**config.mk**
```make
export PLATFORM = asap7
export DESIGN_NAME = tcdm_beat_splitter
export DESIGN_NICKNAME = d
export VERILOG_FILES = /design/src/rtl/tcdm_pkg.sv /design/src/rtl/tcdm_row_mask.sv /design/src/rtl/tcdm_beat_splitter.sv
export SDC_FILE = /design/constraint.sdc
export NUM_CORES = 1
export LEC_CHECK = 0
export BUFFER_PORTS_ARGS = -buffer_cell BUFx2_ASAP7_75t_R
export CAP_MARGIN = 20
export CORE_ASPECT_RATIO = 0.6
export CORE_MARGIN = 0.5
export CORE_UTILIZATION = 56
export CORNER = BC
export CTS_BUF_LIST = BUFx4_ASAP7_75t_R BUFx8_ASAP7_75t_R
export CTS_CLUSTER_SIZE = 10
export DETAILED_ROUTE_END_ITERATION = 8
export GPL_TIMING_DRIVEN = 0
export PLACE_DENSITY_LB_ADDON = 0.15
export SETUP_SLACK_MARGIN = 2.0
export SKIP_LAST_GASP = 1
export SLEW_MARGIN = 30
export SYNTH_ARGS = -nofsm -noshare
export SYNTH_HDL_FRONTEND = slang
export SYNTH_SLANG_ARGS = --single-unit
```
**constraint.sdc**
```tcl
# times in ps, capacitances in fF
create_clock -name clk_i -period 360 [get_ports clk_i]
set_clock_uncertainty 15 [all_clocks]
set_input_delay 18 -clock clk_i [delete_from_list [all_inputs] [get_ports clk_i]]
set_output_delay 18 -clock clk_i [all_outputs]
set_load 2 [all_outputs]
```
**src/rtl/tcdm_pkg.sv**
```systemverilog
// -----------------------------------------------------------------------------
// tcdm_pkg
// Shared definitions for the TCDM beat splitter:
//   - limits on the number of beat ports
//   - splitter FSM state encoding
//   - byte-enable mask constants and helpers for the first/last word of a
//     command
// No ports; imported by tcdm_row_mask and tcdm_beat_splitter.
// -----------------------------------------------------------------------------
package tcdm_pkg;

    // The number of beat ports must be a power of two in this range.
    localparam int unsigned TCDM_MIN_PORTS = 1;
    localparam int unsigned TCDM_MAX_PORTS = 8;

    // Every beat carries one 32-bit word, so there are four byte enables.
    localparam int unsigned TCDM_BE_WIDTH = 4;

    localparam logic [TCDM_BE_WIDTH-1:0] BE_FULL = 4'hF;
    localparam logic [TCDM_BE_WIDTH-1:0] BE_NONE = 4'h0;

    typedef enum logic {
        SPLIT_IDLE  = 1'b0,
        SPLIT_ISSUE = 1'b1
    } split_state_e;

    // First word of a command: keep bytes at or above the start offset.
    function automatic logic [TCDM_BE_WIDTH-1:0] be_first_mask(input logic [1:0] off);
        return BE_FULL << off;
    endfunction

    // Last word of a command: keep bytes at or below the end offset.
    function automatic logic [TCDM_BE_WIDTH-1:0] be_last_mask(input logic [1:0] off);
        return BE_FULL >> (2'd3 - off);
    endfunction

endpackage

```
**src/rtl/tcdm_row_mask.sv**
```systemverilog
// -----------------------------------------------------------------------------
// tcdm_row_mask
// Purely combinational decode of one row of a split command. For every beat
// port it reports whether the port takes part in the current row, the byte
// enables, whether this is the port's last real beat, and whether the beat is
// a dummy (a port that gets no real data anywhere in the command still
// receives one zero-enable beat in the final row so it sees an end-of-packet).
//
// Ports
//   first_row   : current row is the first row of the command
//   last_row    : current row is the final row of the command
//   penult_row  : current row is the one just before the final row
//   two_rows    : the command spans exactly two rows
//   len_zero    : the command has zero length (dummy beats only)
//   first_port  : port holding the first word of the command
//   last_port   : port holding the last word of the command
//   first_off   : byte offset of the first byte inside its word
//   last_off    : byte offset of the last byte inside its word
//   active      : port presents a beat (real or dummy) in this row
//   be          : byte enables for real beats, zero otherwise
//   eop         : port's last real beat of the command is in this row
//   dummy       : port presents a dummy beat in this row
// -----------------------------------------------------------------------------
module tcdm_row_mask
    import tcdm_pkg::*;
#(
    parameter int unsigned NB_PORTS = 2,
    parameter int unsigned PORT_W   = 1
) (
    input  logic                                   first_row,
    input  logic                                   last_row,
    input  logic                                   penult_row,
    input  logic                                   two_rows,
    input  logic                                   len_zero,
    input  logic [PORT_W-1:0]                      first_port,
    input  logic [PORT_W-1:0]                      last_port,
    input  logic [1:0]                             first_off,
    input  logic [1:0]                             last_off,
    output logic [NB_PORTS-1:0]                    active,
    output logic [NB_PORTS-1:0][TCDM_BE_WIDTH-1:0] be,
    output logic [NB_PORTS-1:0]                    eop,
    output logic [NB_PORTS-1:0]                    dummy
);

    logic single_row;

    assign single_row = first_row & last_row;

    for (genvar p = 0; p < NB_PORTS; p++) begin : g_port
        localparam logic [PORT_W-1:0] P = PORT_W'(p);

        logic                     below_first;
        logic                     above_last;
        logic                     real_beat;
        logic                     no_real;
        logic [TCDM_BE_WIDTH-1:0] mask;

        assign below_first = (P < first_port);
        assign above_last  = (P > last_port);

        // Ports before the first word are skipped in the first row, ports
        // after the last word are skipped in the final row; all interior rows
        // are full.
        assign real_beat = !len_zero
                         && !(first_row && below_first)
                         && !(last_row && above_last);

        // A port has no data anywhere only when the command is shorter than
        // one full row: either it fits in one row and misses the port, or it
        // straddles two rows and the port falls in the gap between the tail
        // of the first row and the head of the second.
        assign no_real = len_zero
                       || (single_row && (below_first || above_last))
                       || (two_rows && below_first && above_last);

        assign mask = ((first_row && (P == first_port)) ? be_first_mask(first_off) : BE_FULL)
                    & ((last_row && (P == last_port)) ? be_last_mask(last_off) : BE_FULL);

        assign active[p] = real_beat | dummy[p];
        assign dummy[p]  = last_row & no_real;
        assign be[p]     = real_beat ? mask : BE_NONE;

        // Ports up to the last word's port finish in the final row; ports
        // beyond it saw their last word one row earlier.
        assign eop[p] = real_beat && ((last_row && !above_last) || (penult_row && above_last));
    end

endmodule

```
**src/rtl/tcdm_beat_splitter.sv**
```systemverilog
// -----------------------------------------------------------------------------
// tcdm_beat_splitter
// Splits a byte-granular command (start address A, length L) into word beats
// spread across NB_PORTS interleaved ports. Word W = A>>2 lives on port
// W mod NB_PORTS; the NB_PORTS words sharing W/NB_PORTS form a row. Rows are
// issued one at a time in ascending (wrapping) address order; a row advances
// the cycle after its last pending port handshakes. Ports without any real
// data get one zero-enable dummy beat with eop in the final row.
//
// Ports
//   clk_i       : clock
//   rst_ni      : synchronous active-low reset
//   cmd_sid_i   : command stream ID, copied onto every beat
//   cmd_add_i   : start byte address A
//   cmd_opc_i   : opcode, copied onto every beat
//   cmd_len_i   : byte count L
//   cmd_req_i   : command valid
//   cmd_gnt_o   : command accepted (high only while idle)
//   beat_req_o  : per-port beat valid
//   beat_add_o  : per-port word-aligned byte address
//   beat_be_o   : per-port byte enables
//   beat_opc_o  : per-port opcode copy
//   beat_sid_o  : per-port stream ID copy
//   beat_eop_o  : per-port last beat of the command
//   beat_gnt_i  : per-port beat accept
//   busy_o      : a command is being split
// -----------------------------------------------------------------------------
module tcdm_beat_splitter
    import tcdm_pkg::*;
#(
    parameter int unsigned NB_PORTS        = 2,
    parameter int unsigned TRANS_SID_WIDTH = 1,
    parameter int unsigned TCDM_ADD_WIDTH  = 12,
    parameter int unsigned TCDM_OPC_WIDTH  = 12,
    parameter int unsigned MCHAN_LEN_WIDTH = 15
) (
    input  logic                                     clk_i,
    input  logic                                     rst_ni,
    input  logic [TRANS_SID_WIDTH-1:0]               cmd_sid_i,
    input  logic [TCDM_ADD_WIDTH-1:0]                cmd_add_i,
    input  logic [TCDM_OPC_WIDTH-1:0]                cmd_opc_i,
    input  logic [MCHAN_LEN_WIDTH-1:0]               cmd_len_i,
    input  logic                                     cmd_req_i,
    output logic                                     cmd_gnt_o,
    output logic [NB_PORTS-1:0]                      beat_req_o,
    output logic [NB_PORTS-1:0][TCDM_ADD_WIDTH-1:0]  beat_add_o,
    output logic [NB_PORTS-1:0][TCDM_BE_WIDTH-1:0]   beat_be_o,
    output logic [NB_PORTS-1:0][TCDM_OPC_WIDTH-1:0]  beat_opc_o,
    output logic [NB_PORTS-1:0][TRANS_SID_WIDTH-1:0] beat_sid_o,
    output logic [NB_PORTS-1:0]                      beat_eop_o,
    input  logic [NB_PORTS-1:0]                      beat_gnt_i,
    output logic                                     busy_o
);

    localparam int unsigned LOG_NB = $clog2(NB_PORTS);
    localparam int unsigned PORT_W = (LOG_NB > 0) ? LOG_NB : 1;
    localparam int unsigned WORD_W = TCDM_ADD_WIDTH - 2;
    // Row counter is one bit wider than the length so that the row offset
    // plus the length can never overflow.
    localparam int unsigned CNT_W  = MCHAN_LEN_WIDTH + 1;

    localparam logic [WORD_W-1:0]         PORT_MASK     = WORD_W'(NB_PORTS - 1);
    localparam logic [WORD_W-1:0]         ROW_STEP      = WORD_W'(NB_PORTS);
    localparam logic [TCDM_ADD_WIDTH-1:0] ROW_BYTE_MASK = TCDM_ADD_WIDTH'(4 * NB_PORTS - 1);

    // ------------------------------------------------------------------
    // Command decode; feeds only the latch registers, never the beat ports.
    // ------------------------------------------------------------------
    logic [TCDM_ADD_WIDTH-1:0] cmd_end;
    logic [WORD_W-1:0]         cmd_first_word;
    logic [WORD_W-1:0]         cmd_last_word;
    logic [CNT_W-1:0]          cmd_row_off;
    logic [CNT_W-1:0]          cmd_span;
    logic [CNT_W-1:0]          cmd_rows_m1;
    logic                      cmd_len_zero;

    // NOTE: every signal of an always_comb gets a default at the top so no
    // path leaves it unassigned, which would otherwise infer a latch.
    always_comb begin
        cmd_len_zero   = (cmd_len_i == '0);
        // Address of the last byte, wrapping modulo the address space.
        cmd_end        = cmd_add_i + TCDM_ADD_WIDTH'(cmd_len_i) - TCDM_ADD_WIDTH'(1);
        cmd_first_word = cmd_add_i[TCDM_ADD_WIDTH-1:2];
        cmd_last_word  = cmd_end[TCDM_ADD_WIDTH-1:2];
        // Row count comes from the offset inside the first row plus the
        // length, so it stays correct even when the addresses wrap.
        cmd_row_off    = CNT_W'(cmd_add_i & ROW_BYTE_MASK);
        cmd_span       = cmd_row_off + CNT_W'(cmd_len_i) - CNT_W'(1);
        cmd_rows_m1    = cmd_len_zero ? '0 : (cmd_span >> (LOG_NB + 2));
    end

    // ------------------------------------------------------------------
    // State
    // ------------------------------------------------------------------
    split_state_e state_q, state_d;

    logic [WORD_W-1:0]          row_word_q;    // word address of port 0 in the current row
    logic [CNT_W-1:0]           rows_left_q;   // rows still to issue after the current one
    logic                       first_row_q;
    logic                       two_rows_q;
    logic                       len_zero_q;
    logic [PORT_W-1:0]          first_port_q;
    logic [PORT_W-1:0]          last_port_q;
    logic [1:0]                 first_off_q;
    logic [1:0]                 last_off_q;
    logic [TCDM_OPC_WIDTH-1:0]  opc_q;
    logic [TRANS_SID_WIDTH-1:0] sid_q;
    logic [NB_PORTS-1:0]        done_q;        // ports already handshaken in this row

    logic                                  issuing;
    logic                                  cmd_accept;
    logic                                  last_row;
    logic                                  penult_row;
    logic                                  row_complete;
    logic [NB_PORTS-1:0]                   pending;
    logic [NB_PORTS-1:0]                   row_active;
    logic [NB_PORTS-1:0]                   row_eop;
    logic [NB_PORTS-1:0]                   row_dummy;
    logic [NB_PORTS-1:0][TCDM_BE_WIDTH-1:0] row_be;

    // NOTE: sequential state uses non-blocking assignments so every register
    // samples the pre-edge values, independent of statement order.
    always_ff @(posedge clk_i) begin
        if (!rst_ni) begin
            state_q <= SPLIT_IDLE;
        end else begin
            state_q <= state_d;
        end
    end

    always_comb begin
        state_d   = state_q;
        cmd_gnt_o = 1'b0;
        busy_o    = 1'b0;
        unique case (state_q)
            SPLIT_IDLE: begin
                cmd_gnt_o = 1'b1;
                if (cmd_req_i) begin
                    state_d = SPLIT_ISSUE;
                end
            end
            SPLIT_ISSUE: begin
                busy_o = 1'b1;
                if (row_complete && last_row) begin
                    state_d = SPLIT_IDLE;
                end
            end
            default: state_d = SPLIT_IDLE;
        endcase
    end

    assign issuing    = (state_q == SPLIT_ISSUE);
    assign cmd_accept = cmd_req_i & cmd_gnt_o;
    assign last_row   = (rows_left_q == '0);
    assign penult_row = (rows_left_q == CNT_W'(1));

    // A port is pending while it takes part in the row and has not yet been
    // granted; grants on ports that are not pending are ignored.
    assign pending      = issuing ? (row_active & ~done_q) : '0;
    assign row_complete = issuing && ((pending & ~beat_gnt_i) == '0);

    // NOTE: the payload registers are reset along with the control state so
    // an aborted command leaves nothing behind that could leak into the next.
    always_ff @(posedge clk_i) begin
        if (!rst_ni) begin
            row_word_q   <= '0;
            rows_left_q  <= '0;
            first_row_q  <= 1'b0;
            two_rows_q   <= 1'b0;
            len_zero_q   <= 1'b0;
            first_port_q <= '0;
            last_port_q  <= '0;
            first_off_q  <= '0;
            last_off_q   <= '0;
            opc_q        <= '0;
            sid_q        <= '0;
            done_q       <= '0;
        end else if (cmd_accept) begin
            row_word_q   <= cmd_first_word & ~PORT_MASK;
            rows_left_q  <= cmd_rows_m1;
            first_row_q  <= 1'b1;
            two_rows_q   <= (cmd_rows_m1 == CNT_W'(1));
            len_zero_q   <= cmd_len_zero;
            first_port_q <= PORT_W'(cmd_first_word & PORT_MASK);
            last_port_q  <= PORT_W'(cmd_last_word & PORT_MASK);
            first_off_q  <= cmd_add_i[1:0];
            last_off_q   <= cmd_end[1:0];
            opc_q        <= cmd_opc_i;
            sid_q        <= cmd_sid_i;
            done_q       <= '0;
        end else if (row_complete) begin
            // Row address wraps naturally at the top of the word space.
            row_word_q  <= row_word_q + ROW_STEP;
            rows_left_q <= rows_left_q - CNT_W'(1);
            first_row_q <= 1'b0;
            done_q      <= '0;
        end else begin
            done_q <= done_q | (pending & beat_gnt_i);
        end
    end

    // ------------------------------------------------------------------
    // Row decode
    // ------------------------------------------------------------------
    tcdm_row_mask #(
        .NB_PORTS (NB_PORTS),
        .PORT_W   (PORT_W)
    ) u_row_mask (
        .first_row  (first_row_q),
        .last_row   (last_row),
        .penult_row (penult_row),
        .two_rows   (two_rows_q),
        .len_zero   (len_zero_q),
        .first_port (first_port_q),
        .last_port  (last_port_q),
        .first_off  (first_off_q),
        .last_off   (last_off_q),
        .active     (row_active),
        .be         (row_be),
        .eop        (row_eop),
        .dummy      (row_dummy)
    );

    // ------------------------------------------------------------------
    // Beat outputs: registered state only, all zero while idle.
    // ------------------------------------------------------------------
    always_comb begin
        beat_req_o = pending;
        beat_eop_o = issuing ? (row_eop | row_dummy) : '0;
        beat_add_o = '0;
        beat_be_o  = '0;
        beat_opc_o = '0;
        beat_sid_o = '0;
        if (issuing) begin
            for (int p = 0; p < NB_PORTS; p++) begin
                beat_add_o[p] = {row_word_q + WORD_W'(p), 2'b00};
                beat_be_o[p]  = row_be[p];
                beat_opc_o[p] = opc_q;
                beat_sid_o[p] = sid_q;
            end
        end
    end

endmodule

```
==> results of run 1 <==
## cell families after synthesis
group / after synthesis
AO/OA/AOI/OAI: 118
flip-flops: 49
XOR/XNOR: 29
adder cells (fa/ha/maj): 1
buffers and inverters: 100
AND/OR/NAND/NOR: 190
other: 1
## area by class of cell
type / count / area (sq um)
clock inverter: 1 / 0.07290
inverter: 39 / 1.706
tie: 5 / 0.2187
multi-input combinational: 338 / 36.41
fill: 535 / 27.45
buffer: 61 / 4.768
clock buffer: 7 / 0.7873
tap: 56 / 1.633
sequential: 49 / 14.29
timing repair buffer: 146 / 10.64
## flip-flops by register name (all words and copies together) (netlist names), 2 cells and up
register,cells
opc_q,12
rows_left_q,16
done_q,2
last_off_q,2
first_off_q,2
row_word_q,9
## worst max path at each step
stage,startpoint,end,slack (ps),cells after the start
final,rows_left_q[2],row_word_q[3],48,8
after global routing,rows_left_q[0],row_word_q[3],42,9
after CTS,rows_left_q[0],row_word_q[3],51,9
after detailed placement,rows_left_q[0],row_word_q[3],49,9
after global placement,rows_left_q[0],row_word_q[3],50,9
after floorplan,rows_left_q[0],row_word_q[3],69,9
## layer usage
layer  global-route usage, %  up-vias
M2                     36.43     2749
M4                     3.496       96
M3                     23.82      440
M6                         0        0
M7                         0        -
M1                         -     1999
M5                     2.632        0
## tightest hold or removal path, stage by stage
cell and delay (ps):
BUFx2 10, BUFx2 12, BUFx2 12, OA211x2 21
## through the flow
step | area (sq um) | hold WS (ps)
after floorplan | 57.39 | 14.08
after global placement | 66.24 | 25.49
after detailed placement | 66.24 | 25.50
after CTS | 70.45 | 0.1855
after global routing | 70.52 | 0.2820
final | 70.52 | 0.9693
## repair_timing
item | 4_1_cts | 5_1_grt
hold endpoints to repair | 29 | 1
hold buffers | 46 | 1
setup buffers | 0 | 0
## Yosys cell counts
library cell	number	area, sq um
AND4x2	4	0.4666
AO32x1	4	0.4666
OR5x1	2	0.2333
BUFx2	55	4.010
AND3x2	1	0.1021
OR4x1	11	1.123
NOR3x1	1	0.1604
AND3x1	23	2.012
AOI211x1	3	0.5249
NOR2x1	44	3.849
AOI221x1	1	0.2041
AND2x2	19	1.662
AOI21x1	7	0.8165
AO31x2	4	0.9331
OA21x2	25	2.552
DFFHQNx1	49	14.29
AO22x1	1	0.1312
BUFx6f	3	0.4374
NAND2x2	1	0.1458
INVx1	39	1.706
FAx1	1	0.2041
NAND2x1	30	2.624
OR3x1	21	1.837
BUFx3	1	0.08748
AOI22x1	2	0.2916
XNOR2x1	1	0.1750
XNOR2x2	23	3.689
AND2x4	1	0.1458
AND4x1	15	1.531
AO21x1	16	1.400
AO221x1	5	0.7290
OR2x2	9	0.7873
OAI21x1	4	0.4666
BUFx4f	2	0.2333
XOR2x2	5	0.8019
OA211x2	45	5.249
OA33x2	1	0.1458
AND5x1	7	0.8165
OR5x2	1	0.1312
TIELOx1	1	0.04374
## power by group through the flow
stage	Sequential (mW)	Clock (mW)	Combinational [mW]
6_report	0.260	0.122	0.303
5_1_grt	0.261	0.128	0.313
4_1_cts	0.259	0.122	0.301
3_5_place_dp	0.267	0	0.289
3_3_place_gp	0.266	0	0.286
2_1_floorplan	0.264	0	0.236
==> metrics.txt, run 1 <==
status finished clean; share of cells above drive strength 1 54.80%; final cell count without fillers 702; Vias between 5000 and 6000; Gate Count Post-Synth around 490; Max FO, Critical Path 10; wire length on M4 189 um; Nets about 700; first-pass GRT wire length between 2000 and 2500 um; Critical Path Slowest Stage Cell DFFHQNx1; largest family of logic cells by synthesized area simple AND/OR/NAND/NOR gates; post-synthesis register bit count between 40 and 50; max incr delay on CP 52 ps; Max Freq between 3 and 4 GHz; DR pass1 iterations 4; first-iteration detailed-routing DRC count around 130; cts bufs inserted 5; hold path depth 4; Layout area overhead 23.27%; Sw Share 34.37%; Starting Density ~60%; Sink Count just under 50; reg2reg path depth 8; CP top delay family simple AND/OR/NAND/NOR gates; flop2flop setup slack ~48 ps; Placer Congestion between 0.5 and 0.6; port bufs 99; CTS tree built; CTS H-tree lvls 2; CTS-repair resized insts 0; pre-CTS setup slack about 49 ps; slew margin rel. about four fifths; Clk pwr share between 15 and 20%; unrepaired setup endpoints after global routing false; DRC Markers 0; crit path time final roughly 310 ps; Die X 14.05 um; Setup Viol. Count Final 0; max-cap violations 0; post-synthesis adder-cell area fraction 0.3568%; Reg clk slew, reported paths ~21 ps; Crit. End Element flip-flop; placed instance count roughly 650; ANT nets after route 0; Crit Reg-Reg Endpoint row_word_q[3]; Final Hold Fails 0; DRT Wirelength ~1400 um; P_int ~0.45 mW; top routing layer in use M5; number of library cell types mapped by synthesis 40; wire length per cell approximately 2.0 um; type of the worst min-delay path in -> reg; M3 WL between 500 and 600 um; setup_tns 0 ps; crit-path cells AND4x2, AND4x2, NOR2x1, OR5x2, NAND2x1, BUFx4f, OA21x2, OA21x2; combinational power share ~44%; post-DP HPWL 1052 um; length of routed wiring on M2 roughly 550 um; min-delay src cmd_opc_i[3]; xor/xnor share of the synthesized area approximately 8%; placement row count 28; vias per inst between 7 and 8; ANT cells 0; Syn Std Cell Area 57.21 sq um; compound-cell area share of the yosys netlist about a quarter; leakage between 40 and 50 nW; sequential share of the synthesized area about a quarter; post-synthesis area per instance ~0.12 sq um; part of the cycle the worst path needs slightly below 90%; sw power between 0.2 and 0.25 mW; Die Ht 8.829 um; num ports roughly 110; simple-gate share of the synthesized area a little under a third; die area roughly 120 sq um; fin. max-slew vios 0; overall global routing resource usage a little over an eighth; Hold Crit Endpoint opc_q[3]; share of power burned in registers a little under two fifths; CTS max path bufs 2; Remaining Overflow, GRT 0; final core occ 71.98%; Pwr Density just under 10000 nW/um^2; core area slightly below 100 sq um; post-route setup slack approximately 48 ps; critical path arrival around 330 ps; crit path launch type flip-flop; Setup CP Type reg -> reg; WP buf/inv 1; largest net degree at the start of global routing 15; CTS Root Cell BUFx4; Worst-Margin Slew around 62 ps; peak supply drop roughly 3.5 mV; clock latency on the worst-skew pair ~44 ps; Pwr Total slightly below 0.7 mW; Synth Warn # 1; most frequent cells in the layout BUFx2 (201), DFFHQNx1 (49), OA211x2 (45); WP data required 382 ps; most common cell after layout, fill and taps aside BUFx2; vias in the first global route 4686; reg2reg start rows_left_q[2]
Note: power is estimated with default switching activity, not from simulation.
==> run 2, diff against run 1 <==
--- a/config.mk
+++ b/config.mk
@@ -12,10 +12,9 @@
 export CORE_UTILIZATION = 56
 export CORNER = BC
 export CTS_BUF_LIST = BUFx4_ASAP7_75t_R BUFx8_ASAP7_75t_R
-export CTS_CLUSTER_SIZE = 10
 export DETAILED_ROUTE_END_ITERATION = 8
 export GPL_TIMING_DRIVEN = 0
-export PLACE_DENSITY_LB_ADDON = 0.15
+export PLACE_DENSITY = 0.84
 export SETUP_SLACK_MARGIN = 2.0
 export SKIP_LAST_GASP = 1
 export SLEW_MARGIN = 30
==> metrics.txt, run 2 (same netlist as run 1, synthesis figures left out) <==
die area ~120 sq um; overall global routing resource usage between 10 and 15%; placed inst area 66.24 sq um; largest net degree at the start of global routing 14; M2 usage about 35%; Setup CP Type reg -> reg; first-pass GRT wire length roughly 2200 um; vias per inst approximately 7.6; Nets a little under 700; CTS tree built; Reg clk slew, reported paths approximately 20 ps; wire length per cell approximately 2 um; Top Registers rows_left_q (16), opc_q (12), row_word_q (9); largest reg by FF count rows_left_q; Die Ht 8.829 um; vias in the first global route roughly 4900; M4 usage about 3.7%; WP data required between 300 and 400 ps; ANT nets after route 0; CTS-repair resized insts 0; ANT cells 0; global route hottest layer M2; reg2reg start rows_left_q[1]; max reg flops 16; leakage roughly 46 nW; GR Util M3 between 20% and 30%; peak supply drop around 3.5 mV; crit path time final approximately 310 ps; crit path launch type flip-flop; type of the worst min-delay path in -> reg; Worst Setup SP rows_left_q[1]; Setup Viol. Count Final 0; filler instances between 500 and 600; core area 97.98 sq um; Vias 5326; Max FO, Critical Path 10; wire length on M4 approximately 210 um; fin. max-slew vios 0; length of routed wiring on M2 ~540 um; clock latency on the worst-skew pair approximately 44 ps; placement row count 28; CTS H-tree lvls 2; Starting Density roughly 58%; status finished clean; CTS Root Cell BUFx4; Max Freq around 3.2 GHz; num ports 109; flop2flop setup slack approximately 50 ps; slew margin rel. about 80%; setup_tns 0 ps; Die X 14.05 um; CTS max path bufs 2; share of cells above drive strength 1 around 55%; Placer Congestion 0.6188; DR pass1 iterations 3; port bufs between 90 and 100; DRC Markers 0; cts bufs inserted 5; most frequent cells in the layout BUFx2 (203), DFFHQNx1 (49), OA211x2 (45); min-delay src cmd_opc_i[5]; part of the cycle the worst path needs 86.35%; max-cap violations 0; Worst-Margin Slew around 65 ps; DRT Wirelength 1414 um; unrepaired setup endpoints after global routing false; critical path arrival between 300 and 400 ps; Pwr Density ~9700 nW/um^2; Final Hold Fails 0; postcts setup bufs 0; post-DP HPWL between 1000 and 1500 um; Sink Count slightly below 50; Final Cell Area around 71 sq um; M3 WL 626 um; Crit. End Element flip-flop; first-iteration detailed-routing DRC count 114; most common cell after layout, fill and taps aside BUFx2; Layout area overhead 23.39%; Remaining Overflow, GRT 0
run 2: critical path, cell delays in order (launching register included):
cell and delay, ps:
DFFHQNx1 55, AND4x2 39, AND4x2 39, NOR2x1 16
OR5x2 47, NAND2x1 29, BUFx4f 27, OA21x2 19
OA21x2 15
run 2: power breakdown:
part	internal (mW)	total [mW]	switching [mW]	leakage, nW
Combinational	0.161	0.305	0.144	37.8
Sequential	0.235	0.260	0.0249	7.93
Clock	0.0526	0.119	0.0668	0.609
Total	0.449	0.684	0.236	46.3
run 2: repair_timing:
action,CTS,global route
endpoints found under the setup margin,0,0
hold endpoints to repair,30,1
hold buffers,48,1
run 2: final timing paths:
path	end	depth (start not counted)
max reg2reg	row_word_q[3]	8
min reg2reg	rows_left_q[11]	1
max	row_word_q[3]	8
min	opc_q[5]	4
run 2: area by class of cell:
cell class                 count  area, sq um  share of cell area, %
buffer                        61        4.768                  6.753
inverter                      39        1.706                  2.416
timing repair buffer         148        10.79                  15.28
tie                            5       0.2187                 0.3098
clock buffer                   7       0.7873                  1.115
tap                           56        1.633                  2.313
sequential                    49        14.29                  20.24
multi-input combinational    338        36.41                  51.57
run 2: metal layers:
layer / part of all wire (%) / vias up
M3: 44 / 477
M1: - / 2002
M6: 0 / 0
M7: 0 / -
M4: 15 / 67
M2: 38 / 2780
M5: 2.8 / 0
run 2: metrics by stage:
step / utilization [%] / worst slack [ps] / hold WS, ps / total power, mW / std cells
floorplan: - / 69.37 / 14.08 / 0.5003 / 492
global placement: 67.60 / 51.02 / 25.46 / 0.5522 / 647
detailed placement: 67.60 / 46.66 / 25.51 / 0.5562 / 647
CTS: 71.98 / 50.66 / 0.7682 / 0.6790 / 702
global route: 72.05 / 42.23 / -0.3302 / 0.6984 / 703
finish: 72.05 / 49.15 / 1.180 / 0.6842 / 703
==> run 3, diff against run 2 <==
--- a/config.mk
+++ b/config.mk
@@ -5,7 +5,7 @@
 export SDC_FILE = /design/constraint.sdc
 export NUM_CORES = 1
 export LEC_CHECK = 0
-export BUFFER_PORTS_ARGS = -buffer_cell BUFx2_ASAP7_75t_R
+export BUFFER_PORTS_ARGS = -buffer_cell BUFx4_ASAP7_75t_R
 export CAP_MARGIN = 20
 export CORE_ASPECT_RATIO = 0.6
 export CORE_MARGIN = 0.5
@@ -14,6 +14,7 @@
 export CTS_BUF_LIST = BUFx4_ASAP7_75t_R BUFx8_ASAP7_75t_R
 export DETAILED_ROUTE_END_ITERATION = 8
 export GPL_TIMING_DRIVEN = 0
+export HOLD_SLACK_MARGIN = 10.0
 export PLACE_DENSITY = 0.84
 export SETUP_SLACK_MARGIN = 2.0
 export SKIP_LAST_GASP = 1
==> metrics.txt, run 3 (same netlist as run 1, synthesis figures left out) <==
status finished clean; vias per inst 7.503; leakage around 50 nW; Sink Count 49; setup_tns 0 ps; critical path arrival between 300 and 400 ps; WP buf/inv 1; CTS Root Cell BUFx4; wire length per cell 2.001 um; unrepaired setup endpoints after global routing false; Critical Path Slowest Stage Cell DFFHQNx1; ANT nets after route 0; core area roughly 100 sq um; Crit. End Element flip-flop; part of the cycle the worst path needs between 80% and 90%; port bufs slightly below 100; Top Registers rows_left_q (16), opc_q (12), row_word_q (9); Die X about 14 um; share of cells above drive strength 1 between 50% and 60%; Max FO, Critical Path 10; Layout area overhead 30.86%; Remaining Overflow, GRT 0; Setup CP Type reg -> reg; Vias around 5400; largest reg by FF count rows_left_q; final cell count without fillers approximately 720; CP top delay family simple AND/OR/NAND/NOR gates; DRC Markers 0; wire length on M4 about 210 um; crit path time final between 300 and 400 ps; M3 WL approximately 640 um; most common cell after layout, fill and taps aside BUFx2; placed instance count around 650; fin. max-slew vios 0; largest net degree at the start of global routing 14; cts bufs inserted 5; vias in the first global route ~4900; crit path launch type flip-flop; Setup Viol. Count Final 0; first-iteration detailed-routing DRC count around 150; Nets 712; first-pass GRT wire length roughly 2300 um; num ports around 110; post-DP HPWL 1081 um; Reg clk slew, reported paths about 21 ps; crit-path cells AND4x2, AND4x2, NOR2x1, OR5x2, NAND2x1, BUFx4f, OA21x2, OA21x2; Final Hold Fails 0; Starting Density 58.39%; Die Ht a little under 9 um; Placer Congestion around 0.6; CTS tree built; length of routed wiring on M2 roughly 550 um; CTS max path bufs 2; max-cap violations 0; peak supply drop between 3 and 4 mV; max incr delay on CP approximately 53 ps; slew margin rel. between 70% and 80%; type of the worst min-delay path in -> reg; max reg flops 16; overall global routing resource usage between 10% and 20%; WP data required approximately 380 ps; CTS H-tree lvls 2; placement row count 28; Max Freq between 3 and 4 GHz; most frequent cells in the layout BUFx2 (123), BUFx4 (105), DFFHQNx1 (49); Worst-Margin Slew 64.25 ps; DRT Wirelength 1445 um; CTS-repair resized insts 0; ANT cells 0; clock latency on the worst-skew pair 44 ps; die area 124.0 sq um; Pwr Density roughly 9400 nW/um^2; DR pass1 iterations 4
[run 3: cell count changes in the layout (fill, tap and decap cells not counted)]
cell / before / now
BUFx2: 203 / 123
BUFx4: 6 / 105
[run 3: worst paths after layout]
check        slack, ps             from              end  cells past startpoint
max                 46   rows_left_q[2]    row_word_q[3]                      8
min                 11     cmd_add_i[1]   first_off_q[1]                      4
max reg2reg         46   rows_left_q[2]    row_word_q[3]                      8
min reg2reg         32  rows_left_q[11]  rows_left_q[11]                      1
[run 3: metal layers]
layer	share of wire, %	vias up	global-route usage [%]
M7	0	-	0
M6	0	0	0
M5	3.0	0	3.047
M4	14	71	4.047
M3	44	467	26.00
M2	38	2839	36.42
M1	-	2040	-
[run 3: layout make-up]
type,instances,area (sq um)
Buffer,61,4.768
Clock buffer,7,0.7873
Fill cell,498,23.11
Inverter,39,1.706
Multi-Input combinational cell,338,36.41
Sequential cell,49,14.29
Tap cell,56,1.633
Tie cell,5,0.2187
Timing Repair Buffer,167,15.06
[run 3: repair_timing]
action                    in CTS  in global routing
hold buffers                  67                  1
hold endpoints to repair      35                  1
setup buffers                  0                  0
[run 3: power by group]
part	total (mW)	internal (mW)	switching (mW)	leakage [nW]
Combinational	0.327	0.181	0.146	42.0
Clock	0.119	0.0526	0.0666	0.609
Sequential	0.260	0.235	0.0249	7.93
[run 3: worst reg2reg max path: cells and delay by family, from the launching register on]
kind / cells / stage delay (ps)
flip-flops: 1 / 53
AO/OA/AOI/OAI: 2 / 35
buffers and inverters: 1 / 28
AND/OR/NAND/NOR: 5 / 177
[run 3: through the flow]
step                      total power, mW  cell area [sq um]  setup WS (ps)  utilization (%)  hold WS (ps)
after floorplan                    0.5003              57.39          69.37                -         14.08
after detailed placement           0.5720              69.12          48.72            70.55         30.94
final                              0.7059              74.87          46.34            76.41         10.73
after CTS                          0.7006              74.80          51.55            76.34         10.68
after global routing               0.7220              74.87          41.35            76.41         10.14
after global placement             0.5680              69.12          50.57            70.55         30.83
